This run uses the ASAP7 PDK with modified .lib files. The gates' delay, capacitance and power values were changed, so the results differ from those of the original ASAP7. The other PDK files (.lef, .gds, wire RC) are unchanged.

--- src/rtl/fifo_arb_pkg.sv ---
// ---------------------------------------------------------------------------
// fifo_arb_pkg
//   Shared types and helpers for the FIFO write-port arbiter.
//   - arb_state_t : arbiter FSM states (IDLE between packets, BURST while a
//                   producer owns the FIFO write port)
//   - idw(n)      : index width needed to name one of n producers, never 0
// ---------------------------------------------------------------------------
package fifo_arb_pkg;

    typedef enum logic {
        IDLE  = 1'b0,
        BURST = 1'b1
    } arb_state_t;

    function automatic int idw(input int n);
        return (n > 1) ? $clog2(n) : 1;
    endfunction

endpackage

--- src/rtl/rr_pick.sv ---
// ---------------------------------------------------------------------------
// rr_pick
//   Combinational rotate-priority search: returns the first asserted request
//   at or above ptr, wrapping past NUM_REQ-1 back to 0.
// Ports
//   req    in   NUM_REQ  request vector
//   ptr    in   IDW      index with highest priority
//   found  out  1        at least one request asserted
//   idx    out  IDW      winning index (0 when nothing is found)
// ---------------------------------------------------------------------------
module rr_pick
    import fifo_arb_pkg::*;
#(
    parameter  int NUM_REQ = 4,
    localparam int IDW     = idw(NUM_REQ)
) (
    input  logic [NUM_REQ-1:0] req,
    input  logic [IDW-1:0]     ptr,
    output logic               found,
    output logic [IDW-1:0]     idx
);

    always_comb begin
        int cand;
        found = 1'b0;
        idx   = '0;
        cand  = 0;
        for (int k = 0; k < NUM_REQ; k++) begin
            cand = int'(ptr) + k;
            if (cand >= NUM_REQ) begin
                cand = cand - NUM_REQ;
            end
            if (!found && req[cand[IDW-1:0]]) begin
                found = 1'b1;
                idx   = cand[IDW-1:0];
            end
        end
    end

endmodule

--- src/rtl/fifo_wr_arbiter.sv ---
// ---------------------------------------------------------------------------
// fifo_wr_arbiter
//   Shares one sync_fifo write port between NUM_REQ producers. Grants are
//   round-robin and held for a whole packet; a producer that stops offering
//   beats mid-packet loses the grant after TIMEOUT idle cycles (0 = never).
// Ports
//   clk, rst_n        clock (rising edge), asynchronous active-low reset
//   req_valid/last    per-producer beat valid and last-beat flag
//   req_data          producer i on bits [i*WIDTH +: WIDTH]
//   req_ready         per-producer accept, only the owner can see it high
//   fifo_wr_en/din    FIFO write strobe and data (combinational from owner)
//   fifo_full         stalls the current beat
//   fifo_almost_full  blocks the start of a new packet
//   grant_id          current / most recent owner
//   busy              high while a packet owns the port
//   err_timeout       one-cycle pulse when a grant is revoked by timeout
// ---------------------------------------------------------------------------
module fifo_wr_arbiter
    import fifo_arb_pkg::*;
#(
    parameter  int NUM_REQ = 4,
    parameter  int WIDTH   = 32,
    parameter  int TIMEOUT = 16,
    localparam int IDW     = idw(NUM_REQ)
) (
    input  logic                     clk,
    input  logic                     rst_n,
    input  logic [NUM_REQ-1:0]       req_valid,
    input  logic [NUM_REQ-1:0]       req_last,
    input  logic [NUM_REQ*WIDTH-1:0] req_data,
    output logic [NUM_REQ-1:0]       req_ready,
    output logic                     fifo_wr_en,
    output logic [WIDTH-1:0]         fifo_din,
    input  logic                     fifo_full,
    input  logic                     fifo_almost_full,
    output logic [IDW-1:0]           grant_id,
    output logic                     busy,
    output logic                     err_timeout
);

    localparam int CNT_W = (TIMEOUT > 1) ? $clog2(TIMEOUT) : 1;
    localparam int TO_M1 = (TIMEOUT > 0) ? TIMEOUT - 1 : 0;
    localparam logic [CNT_W-1:0] TO_LAST = TO_M1[CNT_W-1:0];

    arb_state_t       state_q, state_d;
    logic [IDW-1:0]   grant_id_q, grant_id_d;
    logic [IDW-1:0]   rr_ptr_q, rr_ptr_d;
    logic [CNT_W-1:0] idle_cnt_q, idle_cnt_d;
    logic             busy_q, busy_d;
    logic             err_q, err_d;

    logic             pick_found;
    logic [IDW-1:0]   pick_idx;
    logic [IDW-1:0]   next_ptr;

    rr_pick #(
        .NUM_REQ (NUM_REQ)
    ) u_pick (
        .req   (req_valid),
        .ptr   (rr_ptr_q),
        .found (pick_found),
        .idx   (pick_idx)
    );

    // Pointer moves past the owner only when its packet ends or is revoked.
    assign next_ptr = (grant_id_q == IDW'(NUM_REQ - 1)) ? '0 : grant_id_q + IDW'(1);

    // Write path is combinational from the owner so a beat lands in the
    // same cycle it is offered; state_q resets asynchronously, so these
    // drop to zero the moment rst_n falls.
    always_comb begin
        req_ready  = '0;
        fifo_wr_en = 1'b0;
        fifo_din   = req_data[int'(grant_id_q) * WIDTH +: WIDTH];
        if (state_q == BURST) begin
            req_ready[grant_id_q] = !fifo_full;
            fifo_wr_en            = req_valid[grant_id_q] & !fifo_full;
        end
    end

    always_comb begin
        state_d    = state_q;
        grant_id_d = grant_id_q;
        rr_ptr_d   = rr_ptr_q;
        idle_cnt_d = idle_cnt_q;
        err_d      = 1'b0;
        case (state_q)
            IDLE: begin
                if (pick_found && !fifo_almost_full) begin
                    state_d    = BURST;
                    grant_id_d = pick_idx;
                    idle_cnt_d = '0;
                end
            end
            BURST: begin
                if (fifo_wr_en) begin
                    idle_cnt_d = '0;
                    if (req_last[grant_id_q]) begin
                        state_d  = IDLE;
                        rr_ptr_d = next_ptr;
                    end
                end else if (!req_valid[grant_id_q] && (TIMEOUT != 0)) begin
                    // A beat held back only by fifo_full is not idleness.
                    if (idle_cnt_q == TO_LAST) begin
                        err_d      = 1'b1;
                        state_d    = IDLE;
                        rr_ptr_d   = next_ptr;
                        idle_cnt_d = '0;
                    end else begin
                        idle_cnt_d = idle_cnt_q + CNT_W'(1);
                    end
                end
            end
            default: state_d = IDLE;
        endcase
        busy_d = (state_d == BURST);
    end

    always_ff @(posedge clk or negedge rst_n) begin
        if (!rst_n) begin
            state_q    <= IDLE;
            grant_id_q <= '0;
            rr_ptr_q   <= '0;
            idle_cnt_q <= '0;
            busy_q     <= 1'b0;
            err_q      <= 1'b0;
        end else begin
            state_q    <= state_d;
            grant_id_q <= grant_id_d;
            rr_ptr_q   <= rr_ptr_d;
            idle_cnt_q <= idle_cnt_d;
            busy_q     <= busy_d;
            err_q      <= err_d;
        end
    end

    assign grant_id    = grant_id_q;
    assign busy        = busy_q;
    assign err_timeout = err_q;

endmodule
--- config.mk ---
export PLATFORM = asap7
export DESIGN_NAME = fifo_wr_arbiter
export DESIGN_NICKNAME = d
export VERILOG_FILES = /design/src/rtl/fifo_arb_pkg.sv /design/src/rtl/rr_pick.sv /design/src/rtl/fifo_wr_arbiter.sv
export SDC_FILE = /design/constraint.sdc
export NUM_CORES = 1
export LEC_CHECK = 0
export ABC_AREA = 1
export BUFFER_PORTS_ARGS = -buffer_cell BUFx2_ASAP7_75t_R
export CORE_MARGIN = 2
export CORE_UTILIZATION = 44
export CORNER = WC
export DETAILED_ROUTE_END_ITERATION = 8
export PLACE_DENSITY_LB_ADDON = 0.15
export SYNTH_ARGS = -nofsm -noshare
export SYNTH_HDL_FRONTEND = slang
export SYNTH_SLANG_ARGS = --single-unit
export WC_NLDM_LIB_FILES = /design/modified/asap7sc7p5t_AO_RVT_SS_nldm_211120.lib /design/modified/asap7sc7p5t_INVBUF_RVT_SS_nldm_220122.lib /design/modified/asap7sc7p5t_OA_RVT_SS_nldm_211120.lib /design/modified/asap7sc7p5t_SIMPLE_RVT_SS_nldm_211120.lib /design/modified/asap7sc7p5t_SEQ_RVT_SS_nldm_220123.lib
--- constraint.sdc ---
# times in ps, capacitances in fF
create_clock -name clk -period 430 [get_ports clk]
set_input_delay 86 -clock clk [delete_from_list [all_inputs] [get_ports clk]]
set_output_delay 86 -clock clk [all_outputs]
set_load 2 [all_outputs]
--- asap7_excerpts/config.mk ---
# Some lines of asap7/config.mk
# The design's config.mk overrides what is set with ?=.
export DONT_USE_CELLS          = *x1p*_ASAP7* *xp*_ASAP7*
export DONT_USE_CELLS          += SDF* ICG*
export IO_PLACER_H             ?= M4
export IO_PLACER_V             ?= M5
export MIN_ROUTING_LAYER       ?= M2
export MIN_CLK_ROUTING_LAYER   ?= M4
export MAX_ROUTING_LAYER       ?= M7
--- asap7_excerpts/tech.lef ---
# Some lines of asap7/lef/asap7_tech_1x_201209.lef
LAYER M2
  TYPE ROUTING ;
  DIRECTION HORIZONTAL ;
  WIDTH 0.018 ;
  PITCH 0.045 0.036 ;
END M2
LAYER M3
  TYPE ROUTING ;
  DIRECTION VERTICAL ;
  PITCH 0.036 ;
  WIDTH 0.018 ;
END M3
LAYER M4
  TYPE ROUTING ;
  DIRECTION HORIZONTAL ;
  PITCH 0.048 ;
  WIDTH 0.024 ;
END M4
LAYER M5
  TYPE ROUTING ;
  DIRECTION VERTICAL ;
  PITCH 0.048 ;
  WIDTH 0.024 ;
END M5
LAYER M6
  TYPE ROUTING ;
  DIRECTION HORIZONTAL ;
  PITCH 0.064 ;
  WIDTH 0.032 ;
END M6
LAYER M7
  TYPE ROUTING ;
  DIRECTION VERTICAL ;
  PITCH 0.064 ;
  WIDTH 0.032 ;
  TYPE ROUTING ;
  DIRECTION VERTICAL ;
END M7
# Some lines of asap7/lef/asap7sc7p5t_28_R_1x_220121a.lef
SITE asap7sc7p5t
  CLASS CORE ;
  SIZE 0.054 BY 0.270 ;
END asap7sc7p5t
--- asap7_excerpts/setRC.tcl ---
# Some lines of asap7/setRC.tcl
# Resistance in kohm and capacitance in fF, per um of wire. Final timing uses extracted values instead.
set_layer_rc -layer M2 -resistance 4.62311E-02 -capacitance 1.84542E-01
set_layer_rc -layer M3 -resistance 3.63251E-02 -capacitance 1.53955E-01
set_layer_rc -layer M4 -resistance 2.03083E-02 -capacitance 1.89434E-01
set_layer_rc -layer M5 -resistance 1.93005E-02 -capacitance 1.71593E-01
set_layer_rc -layer M6 -resistance 1.18619E-02 -capacitance 1.76146E-01
set_layer_rc -layer M7 -resistance 1.25311E-02 -capacitance 1.47030E-01
set_wire_rc -signal -resistance 3.23151E-02 -capacitance 1.73323E-01
set_wire_rc -clock -resistance 5.13971E-02 -capacitance 1.44549E-01
--- asap7_excerpts/modified/cells.lib ---
/* modified .lib: these are not the original PDK's values */
/* Excerpt of the modified library that the flow read. It holds, for a selection of cell families,
   the type with the most total area after synthesis (run 1). It also covers part of the worst setup
   path after layout (run 1). Delay tables are given for some arcs of that path, cut to the rows and
   columns near its slews and loads. Where several tables fit an arc's edges, the slowest sets its
   delay; tables that set no delay on this path are left out. The other tables are samples, cut to
   their first index points. Units and nominal conditions, the same in each file, are given once.
   Everything else is left out. */
/* /design/modified/asap7sc7p5t_AO_RVT_SS_nldm_211120.lib (modified) */
library (asap7sc7p5t_AO_RVT_SS_nldm_211120) {
  delay_model : table_lookup;
  capacitive_load_unit (1,ff);
  leakage_power_unit : "1pW";
  time_unit : "1ps";
  voltage_unit : "1V";
  nom_voltage : 0.63;
  lu_table_template (delay_template_7x7_x1) {
    variable_1 : input_net_transition;
    variable_2 : total_output_net_capacitance;
  }
  power_lut_template (power_template_7x7_x1) {
    variable_1 : input_transition_time;
    variable_2 : total_output_net_capacitance;
  }
  cell (AO221x1_ASAP7_75t_R) {
    area : 0.1458;
    leakage_power () {
      value : 1071.33;
    }
    pin (Y) {
      direction : output;
      function : "(A1 * A2) + (B1 * B2) + (C)";
      timing () {
        related_pin : "B2";
        timing_sense : positive_unate;
        timing_type : combinational;
        when : "(A1 * !A2 * B1 * !C)";
        cell_fall (delay_template_7x7_x1) {
          index_1 ("10, 20, 40, 80");
          index_2 ("0.72, 1.44, 2.88");
          values ( \
            "32.902, 37.0724, 43.9329", \
            "34.6104, 38.8247, 45.7126", \
            "38.9099, 43.0676, 50.0049", \
            "46.3475, 50.6165, 57.5281" \
          );
        }
      }
      internal_power () {
        related_pin : "C";
        when : "(!A1 * !A2 * !B1 * !B2)";
        rise_power (power_template_7x7_x1) {
          index_1 ("5, 10, 20");
          index_2 ("0.72, 1.44");
          values ( \
            "0.132651, 0.137228", \
            "0.130544, 0.135235", \
            "0.125674, 0.129613" \
          );
        }
      }
    }
    pin (A1) {
      direction : input;
      capacitance : 0.445898;
      rise_capacitance : 0.443005;
      fall_capacitance : 0.445898;
    }
    pin (A2) {
      direction : input;
      capacitance : 0.412761;
      rise_capacitance : 0.411834;
      fall_capacitance : 0.412761;
    }
    pin (B1) {
      direction : input;
      capacitance : 0.493329;
      rise_capacitance : 0.493216;
      fall_capacitance : 0.493329;
    }
    pin (B2) {
      direction : input;
      capacitance : 0.460082;
      rise_capacitance : 0.460082;
      fall_capacitance : 0.455909;
    }
    pin (C) {
      direction : input;
      capacitance : 0.456853;
      rise_capacitance : 0.452579;
      fall_capacitance : 0.456853;
    }
  }
}
/* /design/modified/asap7sc7p5t_INVBUF_RVT_SS_nldm_220122.lib (modified) */
library (asap7sc7p5t_INVBUF_RVT_SS_nldm_211120) {
  lu_table_template (delay_template_7x7_x1) {
    variable_1 : input_net_transition;
    variable_2 : total_output_net_capacitance;
  }
  cell (BUFx2_ASAP7_75t_R) {
    area : 0.0729;
    leakage_power () {
      value : 1753.89;
    }
    pin (Y) {
      direction : output;
      function : "A";
      timing () {
        related_pin : "A";
        timing_sense : positive_unate;
        timing_type : combinational;
        cell_fall (delay_template_7x7_x1) {
          index_1 ("5, 10, 20");
          index_2 ("1.44, 2.88, 5.76");
          values ( \
            "24.0905, 28.1335, 35.0061", \
            "25.5277, 29.5577, 36.4401", \
            "28.6738, 32.7181, 39.5913" \
          );
        }
      }
    }
    pin (A) {
      direction : input;
      capacitance : 0.54702;
      rise_capacitance : 0.54702;
      fall_capacitance : 0.546885;
    }
  }
  cell (BUFx3_ASAP7_75t_R) {
    area : 0.08748;
    pin (Y) {
      direction : output;
      function : "A";
      timing () {
        related_pin : "A";
        timing_sense : positive_unate;
        timing_type : combinational;
        cell_fall (delay_template_7x7_x1) {
          index_1 ("10, 20, 40");
          index_2 ("2.88, 5.76, 11.52");
          values ( \
            "25.9421, 30.8492, 39.5425", \
            "29.1244, 34.0434, 42.7441", \
            "35.1509, 40.0885, 48.7855" \
          );
        }
      }
    }
    pin (A) {
      direction : input;
      capacitance : 0.634724;
      rise_capacitance : 0.634668;
      fall_capacitance : 0.634724;
    }
  }
  cell (INVx13_ASAP7_75t_R) {
    area : 0.2187;
    pin (Y) {
      direction : output;
      function : "!A";
      timing () {
        related_pin : "A";
        timing_sense : negative_unate;
        timing_type : combinational;
        cell_rise (delay_template_7x7_x1) {
          index_1 ("20, 40");
          index_2 ("11.52, 23.04");
          values ( \
            "16.7997, 22.7936", \
            "22.141, 30.0651" \
          );
        }
      }
    }
    pin (A) {
      direction : input;
      capacitance : 6.09749;
      rise_capacitance : 6.09749;
      fall_capacitance : 6.08923;
    }
  }
  cell (INVx1_ASAP7_75t_R) {
    area : 0.04374;
    leakage_power () {
      value : 975.878;
    }
    pin (Y) {
      direction : output;
      function : "!A";
    }
    pin (A) {
      direction : input;
      capacitance : 0.509314;
      rise_capacitance : 0.509314;
      fall_capacitance : 0.508739;
    }
  }
}
/* /design/modified/asap7sc7p5t_OA_RVT_SS_nldm_211120.lib (modified) */
library (asap7sc7p5t_OA_RVT_SS_nldm_211120) {
  lu_table_template (delay_template_7x7_x1) {
    variable_1 : input_net_transition;
    variable_2 : total_output_net_capacitance;
  }
  cell (OAI21x1_ASAP7_75t_R) {
    area : 0.11664;
    leakage_power () {
      value : 1260.08;
    }
    pin (Y) {
      direction : output;
      function : "(!A1 * !A2) + (!B)";
      timing () {
        related_pin : "A1";
        timing_sense : negative_unate;
        timing_type : combinational;
        cell_rise (delay_template_7x7_x1) {
          index_1 ("5, 10");
          index_2 ("0.72, 1.44, 2.88");
          values ( \
            "8.76502, 11.4772, 16.8183", \
            "9.58328, 12.2826, 17.6621" \
          );
        }
      }
    }
    pin (A1) {
      direction : input;
      capacitance : 1.20304;
      rise_capacitance : 1.20304;
      fall_capacitance : 1.19162;
    }
    pin (A2) {
      direction : input;
      capacitance : 1.02301;
      rise_capacitance : 1.02301;
      fall_capacitance : 1.02082;
    }
    pin (B) {
      direction : input;
      capacitance : 1.36605;
      rise_capacitance : 1.36497;
      fall_capacitance : 1.36605;
    }
  }
}
/* /design/modified/asap7sc7p5t_SIMPLE_RVT_SS_nldm_211120.lib (modified) */
library (asap7sc7p5t_SIMPLE_RVT_SS_nldm_211120) {
  lu_table_template (delay_template_7x7_x1) {
    variable_1 : input_net_transition;
    variable_2 : total_output_net_capacitance;
  }
  power_lut_template (power_template_7x7_x1) {
    variable_1 : input_transition_time;
    variable_2 : total_output_net_capacitance;
  }
  cell (AND2x2_ASAP7_75t_R) {
    area : 0.08748;
    leakage_power () {
      value : 2190.71;
    }
    pin (Y) {
      direction : output;
      function : "(A * B)";
      timing () {
        related_pin : "A";
        timing_sense : positive_unate;
        timing_type : combinational;
        cell_rise (delay_template_7x7_x1) {
          index_1 ("5, 10");
          index_2 ("1.44, 2.88, 5.76");
          values ( \
            "29.1815, 35.0328, 45.3385", \
            "30.6521, 36.5004, 46.8134" \
          );
        }
      }
    }
    pin (A) {
      direction : input;
      capacitance : 0.53252;
      rise_capacitance : 0.53252;
      fall_capacitance : 0.520213;
    }
    pin (B) {
      direction : input;
      capacitance : 0.583562;
      rise_capacitance : 0.582967;
      fall_capacitance : 0.583562;
    }
  }
  cell (NAND2x1_ASAP7_75t_R) {
    area : 0.08748;
    leakage_power () {
      value : 1223.88;
    }
    pin (Y) {
      direction : output;
      function : "(!A) + (!B)";
      timing () {
        related_pin : "A";
        timing_sense : negative_unate;
        timing_type : combinational;
        cell_rise (delay_template_7x7_x1) {
          index_1 ("5, 10");
          index_2 ("0.72, 1.44, 2.88");
          values ( \
            "14.7943, 19.4853, 28.6698", \
            "16.4193, 21.1507, 30.3732" \
          );
        }
      }
    }
    pin (A) {
      direction : input;
      capacitance : 0.813911;
      rise_capacitance : 0.813911;
      fall_capacitance : 0.78533;
    }
    pin (B) {
      direction : input;
      capacitance : 0.813511;
      rise_capacitance : 0.81343;
      fall_capacitance : 0.813511;
    }
  }
  cell (NOR2x1_ASAP7_75t_R) {
    area : 0.08748;
    leakage_power () {
      value : 1339;
    }
    pin (Y) {
      direction : output;
      function : "(!A * !B)";
      timing () {
        related_pin : "B";
        timing_sense : negative_unate;
        timing_type : combinational;
        cell_fall (delay_template_7x7_x1) {
          index_1 ("20, 40");
          index_2 ("2.88, 5.76, 11.52, 23.04");
          values ( \
            "16.6372, 25.5217, 43.0766, 78.1843", \
            "21.3757, 30.2689, 47.8595, 82.9401" \
          );
        }
      }
      internal_power () {
        related_pin : "B";
        rise_power (power_template_7x7_x1) {
          index_1 ("5, 10");
          index_2 ("0.72, 1.44");
          values ( \
            "0.218457, 0.221636", \
            "0.2126, 0.216413" \
          );
        }
      }
    }
    pin (A) {
      direction : input;
      capacitance : 0.902597;
      rise_capacitance : 0.876568;
      fall_capacitance : 0.902597;
    }
    pin (B) {
      direction : input;
      capacitance : 0.917428;
      rise_capacitance : 0.917428;
      fall_capacitance : 0.915774;
    }
  }
  cell (TIEHIx1_ASAP7_75t_R) {
    area : 0.04374;
    leakage_power () {
      value : 1.12852;
    }
    pin (H) {
      direction : output;
      function : "1";
    }
  }
  cell (XNOR2x1_ASAP7_75t_R) {
    area : 0.17496;
    leakage_power () {
      value : 2160.36;
    }
    pin (Y) {
      direction : output;
      function : "(A * B) + (!A * !B)";
      timing () {
        related_pin : "A";
        timing_sense : positive_unate;
        timing_type : combinational;
        when : "B";
        cell_rise (delay_template_7x7_x1) {
          index_1 ("5, 10");
          index_2 ("0.72, 1.44, 2.88");
          values ( \
            "21.3871, 23.964, 28.1879", \
            "22.4742, 24.9914, 29.3699" \
          );
        }
      }
    }
    pin (A) {
      direction : input;
      capacitance : 1.22593;
      rise_capacitance : 1.21541;
      fall_capacitance : 1.22593;
    }
    pin (B) {
      direction : input;
      capacitance : 1.23369;
      rise_capacitance : 1.22862;
      fall_capacitance : 1.23369;
    }
  }
}
/* /design/modified/asap7sc7p5t_SEQ_RVT_SS_nldm_220123.lib (modified) */
library (asap7sc7p5t_SEQ_RVT_SS_nldm_220123) {
  lu_table_template (delay_template_7x7) {
    variable_1 : input_net_transition;
    variable_2 : total_output_net_capacitance;
  }
  power_lut_template (passive_power_template_7x1) {
    variable_1 : input_transition_time;
  }
  cell (DFFASRHQNx1_ASAP7_75t_R) {
    area : 0.37908;
    leakage_power () {
      value : 3684.04;
    }
    pin (QN) {
      direction : output;
      function : "IQN";
      timing () {
        related_pin : "CLK";
        timing_sense : non_unate;
        timing_type : rising_edge;
        cell_fall (delay_template_7x7) {
          index_1 ("10, 20, 40");
          index_2 ("0.72, 1.44, 2.88");
          values ( \
            "55.0589, 61.3396, 70.8525", \
            "57.5389, 63.8039, 73.3201", \
            "62.1655, 68.4298, 77.9525" \
          );
        }
      }
    }
    pin (CLK) {
      direction : input;
      capacitance : 0.381904;
      rise_capacitance : 0.381904;
      fall_capacitance : 0.381388;
      internal_power () {
        when : "(!D * !RESETN * !SETN * !QN)";
        rise_power (passive_power_template_7x1) {
          index_1 ("5, 10, 20");
          values ( \
            "0.309911, 0.307616, 0.303981" \
          );
        }
      }
    }
    pin (D) {
      direction : input;
      capacitance : 0.464474;
      rise_capacitance : 0.464474;
      fall_capacitance : 0.45909;
    }
    pin (RESETN) {
      direction : input;
      capacitance : 0.619542;
      rise_capacitance : 0.619542;
      fall_capacitance : 0.616938;
    }
    pin (SETN) {
      direction : input;
      capacitance : 0.903241;
      rise_capacitance : 0.903241;
      fall_capacitance : 0.902792;
    }
    ff (IQN,IQNN) {
      clear : "!SETN";
      clocked_on : "CLK";
      next_state : "!D";
      preset : "!RESETN";
    }
  }
}
(results with the modified .lib)
* Use of the excerpt's cells after synthesis (run 1)
** Instances and area
- AO221x1 :: number 32, total area 4.666 um2
- DFFASRHQNx1 :: number 10, total area 3.791 um2
- NOR2x1 :: number 35, total area 3.062 um2
- OAI21x1 :: number 22, total area 2.566 um2
- INVx1 :: number 19, total area 0.831 um2
- NAND2x1 :: number 8, total area 0.700 um2
- BUFx2 :: number 6, total area 0.437 um2
- AND2x2 :: number 4, total area 0.350 um2
- BUFx3 :: number 3, total area 0.262 um2
- INVx13 :: number 1, total area 0.219 um2
- XNOR2x1 :: number 1, total area 0.175 um2
- TIEHIx1 :: number 1, total area 0.044 um2
- other types (15) :: number 77, total area 9.550 um2
- all cells :: number 219, total area 26.652 um2

* Slew, load and delay along the final worst setup path (run 1)
With extracted wires. A load is pins plus wire; the timer also models wire resistance, so a delay can differ from the table's value at that load.
** Launch
- Path type :: reg-to-output
- Clock arrival at the launching flip-flop :: 47.9 ps
** Arcs
- DFFASRHQNx1 :: timing arc CLK->QN, edge in and out rise->fall, input wire delay 0.0 ps, input slew 21.5 ps, fanout 3, output load 2.41 fF, arc delay 70.5 ps
- BUFx3 :: timing arc A->Y, edge in and out fall->fall, input wire delay 0.1 ps, input slew 37.4 ps, fanout 3, output load 7.88 fF, arc delay 42.2 ps
- INVx13 :: timing arc A->Y, edge in and out fall->rise, input wire delay 0.7 ps, input slew 30.5 ps, fanout 10, output load 13.91 fF, arc delay 20.4 ps
- NOR2x1 :: timing arc B->Y, edge in and out rise->fall, input wire delay 1.2 ps, input slew 26.6 ps, fanout 11, output load 7.53 fF, arc delay 31.6 ps
- BUFx6f :: timing arc A->Y, edge in and out fall->fall, input wire delay 0.3 ps, input slew 56.2 ps, fanout 22, output load 12.65 fF, arc delay 42.5 ps
- AO221x1 :: timing arc B2->Y, edge in and out fall->fall, input wire delay 2.3 ps, input slew 28.1 ps, fanout 1, output load 1.02 fF, arc delay 38.1 ps
- BUFx2 :: timing arc A->Y, edge in and out fall->fall, input wire delay 0.1 ps, input slew 17.0 ps, fanout 1, output load 2.25 fF, arc delay 29.9 ps
** At the end point
- Arrival time :: 328.1 ps
- Required time :: 344.0 ps
- Setup slack :: 15.9 ps

(results with the modified .lib)
==> results of run 1 <==
-- sequential cells by signal (all words and copies together), names as in the netlist --
register,flops
idle_cnt_q,4
grant_id,2
rr_ptr_q,2
busy,1
err_timeout,1
-- what timing repair did --
item	in CTS	in global routing
setup buffers	0	1
hold buffers	0	0
setup endpoints to repair	1	31
resized for setup	1	3
gates cloned	0	1
pin swaps	0	1
-- final timing paths --
| check | end | slack (ps) | cells past startpoint |
|---|---|---|---|
| setup reg to reg | idle_cnt_q[3] | 139 | 7 |
| min in group clk | idle_cnt_q[2] | 57 | 1 |
| hold / removal | idle_cnt_q[1] | 46 | 1 |
| hold reg to reg | idle_cnt_q[2] | 57 | 1 |
| max in group asynchronous | rr_ptr_q[0] | 370 | 1 |
| setup / recovery | fifo_din[12] | 16 | 6 |
-- per-stage QoR --
| step | area (sq um) | hold slack [ps] | instances | total power [uW] |
|---|---|---|---|---|
| 2_1_floorplan | 27.05 | 54.55 | 228 | 434.4 |
| 3_3_place_gp | 40.43 | 55.80 | 452 | 537.9 |
| 3_5_place_dp | 40.43 | 57.45 | 452 | 540.6 |
| 4_1_cts | 40.66 | 45.26 | 455 | 555.8 |
| 5_1_grt | 40.91 | 42.82 | 457 | 580.3 |
| 6_report | 40.91 | 46.10 | 457 | 558.5 |
-- cell usage in the layout (no fill, tap or decap) --
master	n
INVx5	2
AND2x2	4
OAI22x1	2
NAND2x1	8
BUFx3	2
AO22x1	32
BUFx2	185
AOI21x1	6
OA21x2	8
NOR2x2	7
AO21x1	4
INVx13	1
AO221x1	32
DFFASRHQNx1	10
NOR3x1	3
INVx1	19
INVx2	4
XNOR2x1	1
TIEHIx1	10
NOR2x1	35
NAND2x2	2
OAI21x1	22
INVx4	1
BUFx6f	1
-- power by group through the flow --
stage                     sequential (uW)  clock (uW)  combinational [uW]
after floorplan                      57.2           0                 377
after global placement               67.1           0                 471
after detailed placement             67.6           0                 473
after CTS                            66.9        14.8                 474
after global routing                 67.3        15.9                 497
final                                66.3        14.7                 478
-- worst reg2reg max path: stages (launching register included) --
cell and delay, ps:
DFFASRHQNx1 111, INVx5 41, NOR2x1 28, OAI21x1 17, OAI21x1 26, OAI21x1 20, OA21x2 18, NOR2x1 9
-- cells by family (layout without fill, tap and decap cells) --
family	Yosys count	in the layout	synth area share (%)
other cells	1	10	0.1641
simple gates	58	59	21.61
compound gates	106	106	50.98
xor+xnor	1	1	0.6565
flops	10	10	14.22
buf+inv	43	215	12.36
-- layout make-up --
class | count | area [sq um] | area share, %
tap | 56 | 1.633 | 3.991
clock buffer | 3 | 0.2187 | 0.5346
multi-input combinational | 166 | 19.67 | 48.08
sequential | 10 | 3.791 | 9.266
inverter | 27 | 1.575 | 3.849
timing repair buffer | 185 | 13.59 | 33.21
tie | 10 | 0.4374 | 1.069
-- metal layers --
layer | track usage, % | routed length (um)
M2 | 18.60 | 342
M3 | 15.72 | 424
M4 | 5.402 | 226
M5 | 5.821 | 144
M6 | 0 | 0
M7 | 0 | 0
==> summary.md, run 1 <==
| Metric | Value |
|---|---|
| Async S/R FF share, synth | between 90% and 100% |
| Gr usage total | a little under a tenth |
| Die Width | between 10 and 15 um |
| Worst path cell trace | BUFx3 -> INVx13 -> NOR2x1 -> BUFx6f -> AO221x1 -> BUFx2 |
| Sw Ratio | about 43% |
| I/O Pins | about 180 |
| Initial DRC count | around 160 |
| Placer Congestion | ~0.65 |
| Synthesized area per cell | approximately 0.12 sq um |
| Vias in the first global route | approximately 2700 |
| H-tree levels | 1 |
| Dpl ws | 52.26 ps |
| Largest net degree at the start of global routing | 35 |
| Fmax | roughly 2400 MHz |
| Finished Core Util | 70.08% |
| Fin. max-slew vios | 0 |
| Combinational share of power | a little under nine tenths |
| Starting Density | roughly 46% |
| Die height | about 12 um |
| Ratio of cells with drive above 1 in the final layout | a little over half |
| Worst R2R Start | rr_ptr_q[0] |
| Period Utilization, post-route | ~96% |
| Sequential area share after synthesis | approximately 14% |
| Max-cap violation count | 0 |
| CP Launch Point | grant_id[0] |
| Port Buffer Count | 180 |
| Crit-path max cell delay | 70 ps |
| Vias/cell | 6.902 |
| Status | finished clean |
| Pwr dens | around 14000 nW/um^2 |
| Slowest CP cell | DFFASRHQNx1 |
| Count leader, synth | NOR2x1 |
| Net Sw Power | around 240 uW |
| First-pass GRT wire length | approximately 1600 um |
| WP buf/inv | 4 |
| Synth cell count leaders | NOR2x1 (35), AO221x1 (32), AO22x1 (32) |
| Syn-to-layout area delta | 53.50% |
| DP HPWL | slightly above 1000 um |
| CTS max path bufs | 2 |
| Total number of vias | roughly 3200 |
| Clock root cell | BUFx2 |
| Core area | 58.38 sq um |
| WP data arrival | roughly 330 ps |
| # diodes | 0 |
| Critical path endpoint category | output pin |
| Drt total wl | about 1100 um |
| Element type at the critical path start | flip-flop |
| Clock Skews | 2.638 ps |
| Setup ws final | 15.91 ps |
| Sequential share of power | about an eighth |
| Slew at the pin closest to its max-slew limit | 164.2 ps |
| Post-Syn Instances | ~220 |
| Setup TNS | 0 ps |
| Maximum vdd drop | 4.258 mV |
| Warnings, synthesis | 1 |
| Nets | roughly 540 |
| Power Internal | between 300 and 400 uW |
| Final hold violation count | 0 |
| DR WL/cell | around 2.5 um |
| Drt first pass iters | 4 |
| GRT overflow | 0 |
| Worst hold path class | in -> async |
| Setup CP Type | reg -> out |
| Critical Path Fanout Max | 22 |
| Worst-skew pair later-pin latency | slightly below 50 ps |
| RSZ-0062 raised after global routing | false |
| Seq cells post-synth | 10 |
| Setup violations, final | 0 |
| Final ANT Viol Nets | 0 |
| Top cell type's share of synthesized area | approximately 18% |
| Residual DRC count | 0 |
| Relative slew slack | ~50% |
| CP required | approximately 340 ps |
| Synth top area cells | AO221x1 (18%), AO22x1 (16%), DFFASRHQNx1 (14%) |
| Synth cell types | 27 |
| Clk pwr share | 2.6% |
| Clk slew on worst S/H paths | between 20 and 25 ps |
| Fin crit period | just over 400 ps |
| Cts bufs inserted | 3 |
| Ys flop type | DFFASRHQNx1 |
| Top cell type by total area after synthesis | AO221x1 |
| Delay-heaviest family, CP | buffers and inverters |
| Die footprint | 138.8 sq um |
| Clock Sink Count | 10 |
| Mapped cell area | around 27 sq um |
| # rows | 28 |
| Fillers | between 300 and 400 |
| Leak pwr | between 0.3 and 0.4 uW |
| TritonCTS clock tree | done |
Power figures use the tool's default switching activity.
==> run 2: changes to the inputs <==
==> constraint.sdc (replaced) <==
# times in ps, capacitances in fF
create_clock -name clk -period 430 [get_ports clk]
set_input_delay 86 -clock clk [delete_from_list [all_inputs] [get_ports clk]]
set_output_delay 86 -clock clk [all_outputs]
set_load 1 [all_outputs]
(results with the modified .lib)
==> run 2 against run 1 <==
Net effect: sequential share of layout area is essentially flat; maximum frequency is essentially flat; final cell count shrank 0.22%; wire length grew 0.35%; first-iteration DRC count shrank 43%; clock skew shrank 0.074 ps; largest power group unchanged; register-to-register slack is essentially flat; combinational power shrank 5.4%.
==> summary.md, run 2 (synthesized netlist as in run 1, its figures left out) <==
| Metric | Value |
|---|---|
| Leak pwr | 0.3657 uW (-0.97%) |
| Fin crit period | 414.1 ps (+0.01550 ps) |
| Placer Congestion | 0.5632 (-14%) |
| Slew at the pin closest to its max-slew limit | 129.7 ps (-34.55 ps) |
| Total number of vias | 3156 (+0.063%) |
| DP HPWL | 1008 um (about the same) |
| Setup violations, final | 0 (unchanged) |
| Finished Core Util | 69.88% (-0.20 points) |
| Layout Cells excl Fill | 456 (-0.22%) |
| Die height | 11.78 um (unchanged) |
| Worst-skew pair later-pin latency | 48 ps (about the same) |
| Clock Sink Count | 10 (unchanged) |
| DR WL/cell | 2.504 um (+0.57%) |
| Largest register FFs | 4 (unchanged) |
| Tot Pwr | 532.4 uW (-4.7%) |
| Die Width | 11.78 um (unchanged) |
| Clock root cell | BUFx2 |
| RSZ-0062 raised after global routing | false |
| Gr usage total | 9.336% (+0.16 points) |
| Multi-input gate area | 19.64 sq um (-0.15%) |
| Fin. max-slew vios | 0 (unchanged) |
| Vias in the first global route | 2862 (+4.4%) |
| Drt total wl | 1142 um (+0.35%) |
| Vias/cell | 6.921 (+0.28%) |
| Cts hold-fix bufs | 0 (unchanged) |
| Final ANT Viol Nets | 0 (unchanged) |
| # diodes | 0 (unchanged) |
| # rows | 28 (unchanged) |
| WP data arrival | 328 ps (about the same) |
| TritonCTS clock tree | done |
| Critical path endpoint category | output pin |
| Final hold violation count | 0 (unchanged) |
| Starting Density | 45.65% (unchanged) |
| Reg2reg path depth | 7 (unchanged) |
| Cts bufs inserted | 3 (unchanged) |
| Most frequent cells in the layout | BUFx2 (186), NOR2x1 (33), AO22x1 (32), AO221x1 (32), OAI21x1 (22) |
| Syn-to-layout area delta | 53.06% |
| First-pass GRT wire length | 1631 um (+2.0%) |
| Placed cell area | 40.27 sq um (-0.40%) |
| CP required | 344 ps (about the same) |
| Clock Skews | 2.565 ps (-0.07386 ps) |
| Fmax | 2415 MHz (about the same) |
| Largest net degree at the start of global routing | 35 (unchanged) |
| Fillers | 336 (+4.0%) |
| Setup TNS | 0 ps (unchanged) |
| Final instance area | 40.79 sq um (-0.29%) |
| GRT overflow | 0 (unchanged) |
| Most flop-heavy register | idle_cnt_q |
| Worst hold path class | in -> async |
| Clk slew on worst S/H paths | 22 ps (about the same) |
| H-tree levels | 1 (unchanged) |
| Residual DRC count | 0 (unchanged) |
| Max-cap violation count | 0 (unchanged) |
| Placed insts | 451 (-0.22%) |
| Reg area | 3.791 sq um (unchanged) |
| Leading cell type in the layout, fill and taps excluded | BUFx2 |
| Period Utilization, post-route | 96.30% (about the same) |
| Die footprint | 138.8 sq um (unchanged) |
| Status | finished clean |
| I/O Pins | 181 (unchanged) |
| Pwr dens | 13050 nW/um^2 (-4.4%) |
| Element type at the critical path start | flip-flop |
| Initial DRC count | 90 (-43%) |
| Maximum vdd drop | 3.491 mV (-18%) |
| CTS max path bufs | 2 (unchanged) |
| Port Buffer Count | 180 (unchanged) |
| Relative slew slack | 59.48% (+11 points) |
| Drt first pass iters | 4 (unchanged) |
| Core area | 58.38 sq um (unchanged) |
| Nets | 542 (-0.18%) |
| Ratio of cells with drive above 1 in the final layout | 54.50% (+0.39 points) |
| Critical Path Fanout Max | 33 (+50%) |
| Setup CP Type | reg -> out |
-- run 2: changes by cell type in the layout (fill, tap and decap cells not counted), sizes merged --
| cell | previous run | this run |
|---|---|---|
| NOR2 | 42 | 41 |
-- run 2: routing by layer --
metal	vias to the layer above	GRT usage, %	wire length (um)
M1	1170	-	-
M2	1542	18.58	324
M3	354	17.05	459
M4	90	5.809	237
M5	0	4.597	120
M6	0	0	0
M7	-	0	0
-- run 2: what timing repair did --
action,in CTS,in global routing
gates cloned,0,0
resized for setup,2,1
setup buffers,0,2
pin swaps,0,0
endpoints found under the setup margin,33,32
-- run 2: path summary, 6_finish.rpt --
check                              startpoint       endpoint  slack [ps]
worst max-delay path              grant_id[1]    fifo_din[3]          16
worst min-delay path                    rst_n  idle_cnt_q[2]          46
worst max register to register    rr_ptr_q[0]  idle_cnt_q[3]         140
worst min register to register  idle_cnt_q[2]  idle_cnt_q[2]          59
max in group asynchronous               rst_n    err_timeout         370
min in group clk                idle_cnt_q[2]  idle_cnt_q[2]          59
-- run 2: where the power goes --
| part | leakage (uW) | switching [uW] | internal [uW] |
|---|---|---|---|
| registers | 0.0213 | 14.7 | 50.5 |
| logic | 0.342 | 197 | 255 |
| clock network | 0.00263 | 6.26 | 8.53 |
-- run 2: stage by stage --
step                setup WS [ps]  hold slack (ps)
global placement            26.63            55.78
global route                2.844            44.76
floorplan                   120.9            54.55
detailed placement          25.25            59.61
CTS                         7.985            46.30
finish                      15.90            45.50
-- run 2: critical path, stage by stage (launching register included) --
cell and delay (ps):
DFFASRHQNx1 72, BUFx2 53, NAND2x2 39, INVx4 42
AO221x1 42, BUFx2 27
-- run 2: layout make-up --
type,instances,share of cell area [%]
timing repair buffer,185,33.13
tie,10,1.072
inverter,27,3.824
tap,56,4.003
sequential,10,9.292
clock buffer,3,0.5361
multi-input combinational,165,48.14
==> run 3: changes to the inputs <==
- CORE_UTILIZATION: 44 -> 41
- clock period: 430 -> 450 ps (I/O delays scaled with it)
(results with the modified .lib)
==> run 3 against run 2 <==
Net effect: worst setup slack improved by 0.088 ps; wire length decreased by 0.35%; clock-buffer cell count increased by 1; non-clock buffer count unchanged; design area increased by 0.57%.
==> summary.md, run 3 (synthesized netlist as in run 1, its figures left out) <==
| Metric | Value |
|---|---|
| H-tree levels | 1 (unchanged) |
| Status | finished clean |
| # diodes | 0 (unchanged) |
| CP required | 360 ps (+16 ps) |
| First-pass GRT wire length | 1675 um (+2.7%) |
| Die Width | 12.06 um (+2.4%) |
| Setup ws final | 15.98 ps (+0.08780 ps) |
| M4 wire len | 212 um (-11%) |
| Relative slew slack | 58.58% (-0.90 points) |
| Port Buffer Count | 180 (unchanged) |
| Fmax | ~2300 MHz |
| Clock root cell | BUFx2 |
| Clock Sink Count | 10 (unchanged) |
| Final ANT Viol Nets | 0 (unchanged) |
| Die height | 12.06 um (+2.4%) |
| Core area | 62.58 sq um (+7.2%) |
| Syn-to-layout area delta | 53.94% |
| Fin. max-slew vios | 0 (unchanged) |
| Nets | 542 (unchanged) |
| Worst hold path class | in -> async |
| Ratio of cells with drive above 1 in the final layout | 54.11% (-0.39 points) |
| Placer Congestion | 0.5886 (+4.5%) |
| GR Layer Usage M2 | 17.67% (-0.91 points) |
| Most frequent cells in the layout | BUFx2 (185), NOR2x1 (35), AO22x1 (32), AO221x1 (32), OAI21x1 (22) |
| Starting Density | 42.59% (-3.1 points) |
| Drt total wl | 1138 um (-0.35%) |
| Most flop-heavy register | idle_cnt_q |
| Fin crit period | about 430 ps |
| DP HPWL | 1003 um (-0.57%) |
| Cts hold-fix bufs | 0 (unchanged) |
| Element type at the critical path start | flip-flop |
| Clock Skews | 3.114 ps (+0.5499 ps) |
| Gr usage total | 8.989% (-0.35 points) |
| GRT overflow | 0 (unchanged) |
| Total number of vias | 3136 (-0.63%) |
| Largest register FFs | 4 (unchanged) |
| GRT Max-Usage Layer | M2 |
| Clk slew on worst S/H paths | 27 ps (+5 ps) |
| Drt first pass iters | 4 (unchanged) |
| Critical Path Fanout Max | 34 (+3.0%) |
| Vias in the first global route | 2862 (unchanged) |
| Residual DRC count | 0 (unchanged) |
| Slew at the pin closest to its max-slew limit | 132.5 ps (+2.872 ps) |
| RSZ-0062 raised after global routing | false |
| Setup violations, final | 0 (unchanged) |
| Period Utilization, post-route | 96.45% |
| Setup CP Type | reg -> out |
| RR Endpoint | idle_cnt_q[3] |
| Final hold violation count | 0 (unchanged) |
| Initial DRC count | 121 (+34%) |
| M2 WL | 367 um (+13%) |
| R2r setup slk | 155 ps (+15 ps) |
| TritonCTS clock tree | done |
| WP data arrival | 344 ps (+16 ps) |
| Pwr dens | 12680 nW/um^2 (-2.8%) |
| I/O Pins | 181 (unchanged) |
| M4 Use GR | 5.936% (+0.13 points) |
| Dpl ws | 66.93 ps (+41.69 ps) |
| DR WL/cell | 2.479 um (-1.0%) |
| Leak pwr | 0.3704 uW (+1.3%) |
| M3 Track Usage GR | 15.55% (-1.5 points) |
| CTS max path bufs | 2 (unchanged) |
| Vias/cell | 6.832 (-1.3%) |
| CTS resizes | 0 (-2) |
| # rows | 29 (+3.6%) |
| Die footprint | 145.5 sq um (+4.8%) |
| Maximum vdd drop | 3.285 mV (-5.9%) |
| Largest net degree at the start of global routing | 35 (unchanged) |
| Reg2reg path depth | 7 (unchanged) |
| Cts bufs inserted | 3 (unchanged) |
| Worst R2R Start | rr_ptr_q[0] |
| Leading cell type in the layout, fill and taps excluded | BUFx2 |
| Setup TNS | 0 ps (unchanged) |
| Worst-skew pair later-pin latency | 50 ps (+2 ps) |
| Max-cap violation count | 0 (unchanged) |
| M3 wire len | 432 um (-5.9%) |
| Critical path endpoint category | output pin |
run 3: cell types whose count changed in the layout (fill, tap and decap cells not counted), sizes merged:
cell  delta
BUF      +1
run 3: timing repair:
item / 4_1_cts / 5_1_grt
endpoints found under the hold margin: 0 / 0
setup buffers: 0 / 2
setup endpoints to repair: 0 / 28
run 3: routing by layer:
layer,share of wire [%],up-vias
M7,0,-
M6,0,0
M5,11,0
M4,19,99
M3,38,319
M2,32,1547
M1,-,1171
run 3: area by class of cell:
type / count / area [sq um]
clock buffer: 4 / 0.3937
tap: 58 / 1.691
tie: 10 / 0.4374
timing repair buffer: 185 / 13.65
fill: 395 / 21.55
sequential: 10 / 3.791
multi-input combinational: 165 / 19.52
inverter: 27 / 1.545
run 3: power by group:
part / internal, uW / total, uW / switching, uW
clock: 17.0 / 24.2 / 7.11
combinational: 247 / 432 / 185
sequential: 48.2 / 64.2 / 16.0
run 3: worst max-delay path by stage:
stage,slack [ps],to,cells past startpoint,startpoint
final,16,fifo_din[2],5,grant_id[1]
after global routing,4,fifo_din[2],5,grant_id[1]
after CTS,10,fifo_din[0],5,grant_id[0]
after detailed placement,67,fifo_din[0],5,grant_id[0]
after global placement,73,fifo_din[13],5,grant_id[0]
after floorplan,137,fifo_din[23],6,grant_id[0]
run 3: worst max-delay path, stage by stage (launching register included):
cell and delay, ps:
DFFASRHQNx1 93, BUFx2 49, NOR2x2 38, AO22x1 44
AO221x1 35, BUFx2 27
run 3: through the flow:
step | cell area [sq um] | std cells | util [%] | power, uW | hold slack (ps)
3_3_place_gp | 40.42 | 453 | 64.59 | 492.1 | 55.80
4_1_cts | 40.81 | 457 | 65.21 | 518.7 | 47.78
5_1_grt | 41.03 | 459 | 65.56 | 541.2 | 46.23
6_report | 41.03 | 459 | 65.56 | 520.3 | 47.09
3_5_place_dp | 40.42 | 453 | 64.59 | 494.5 | 57.07
2_1_floorplan | 27.05 | 228 | - | 393.1 | 54.55
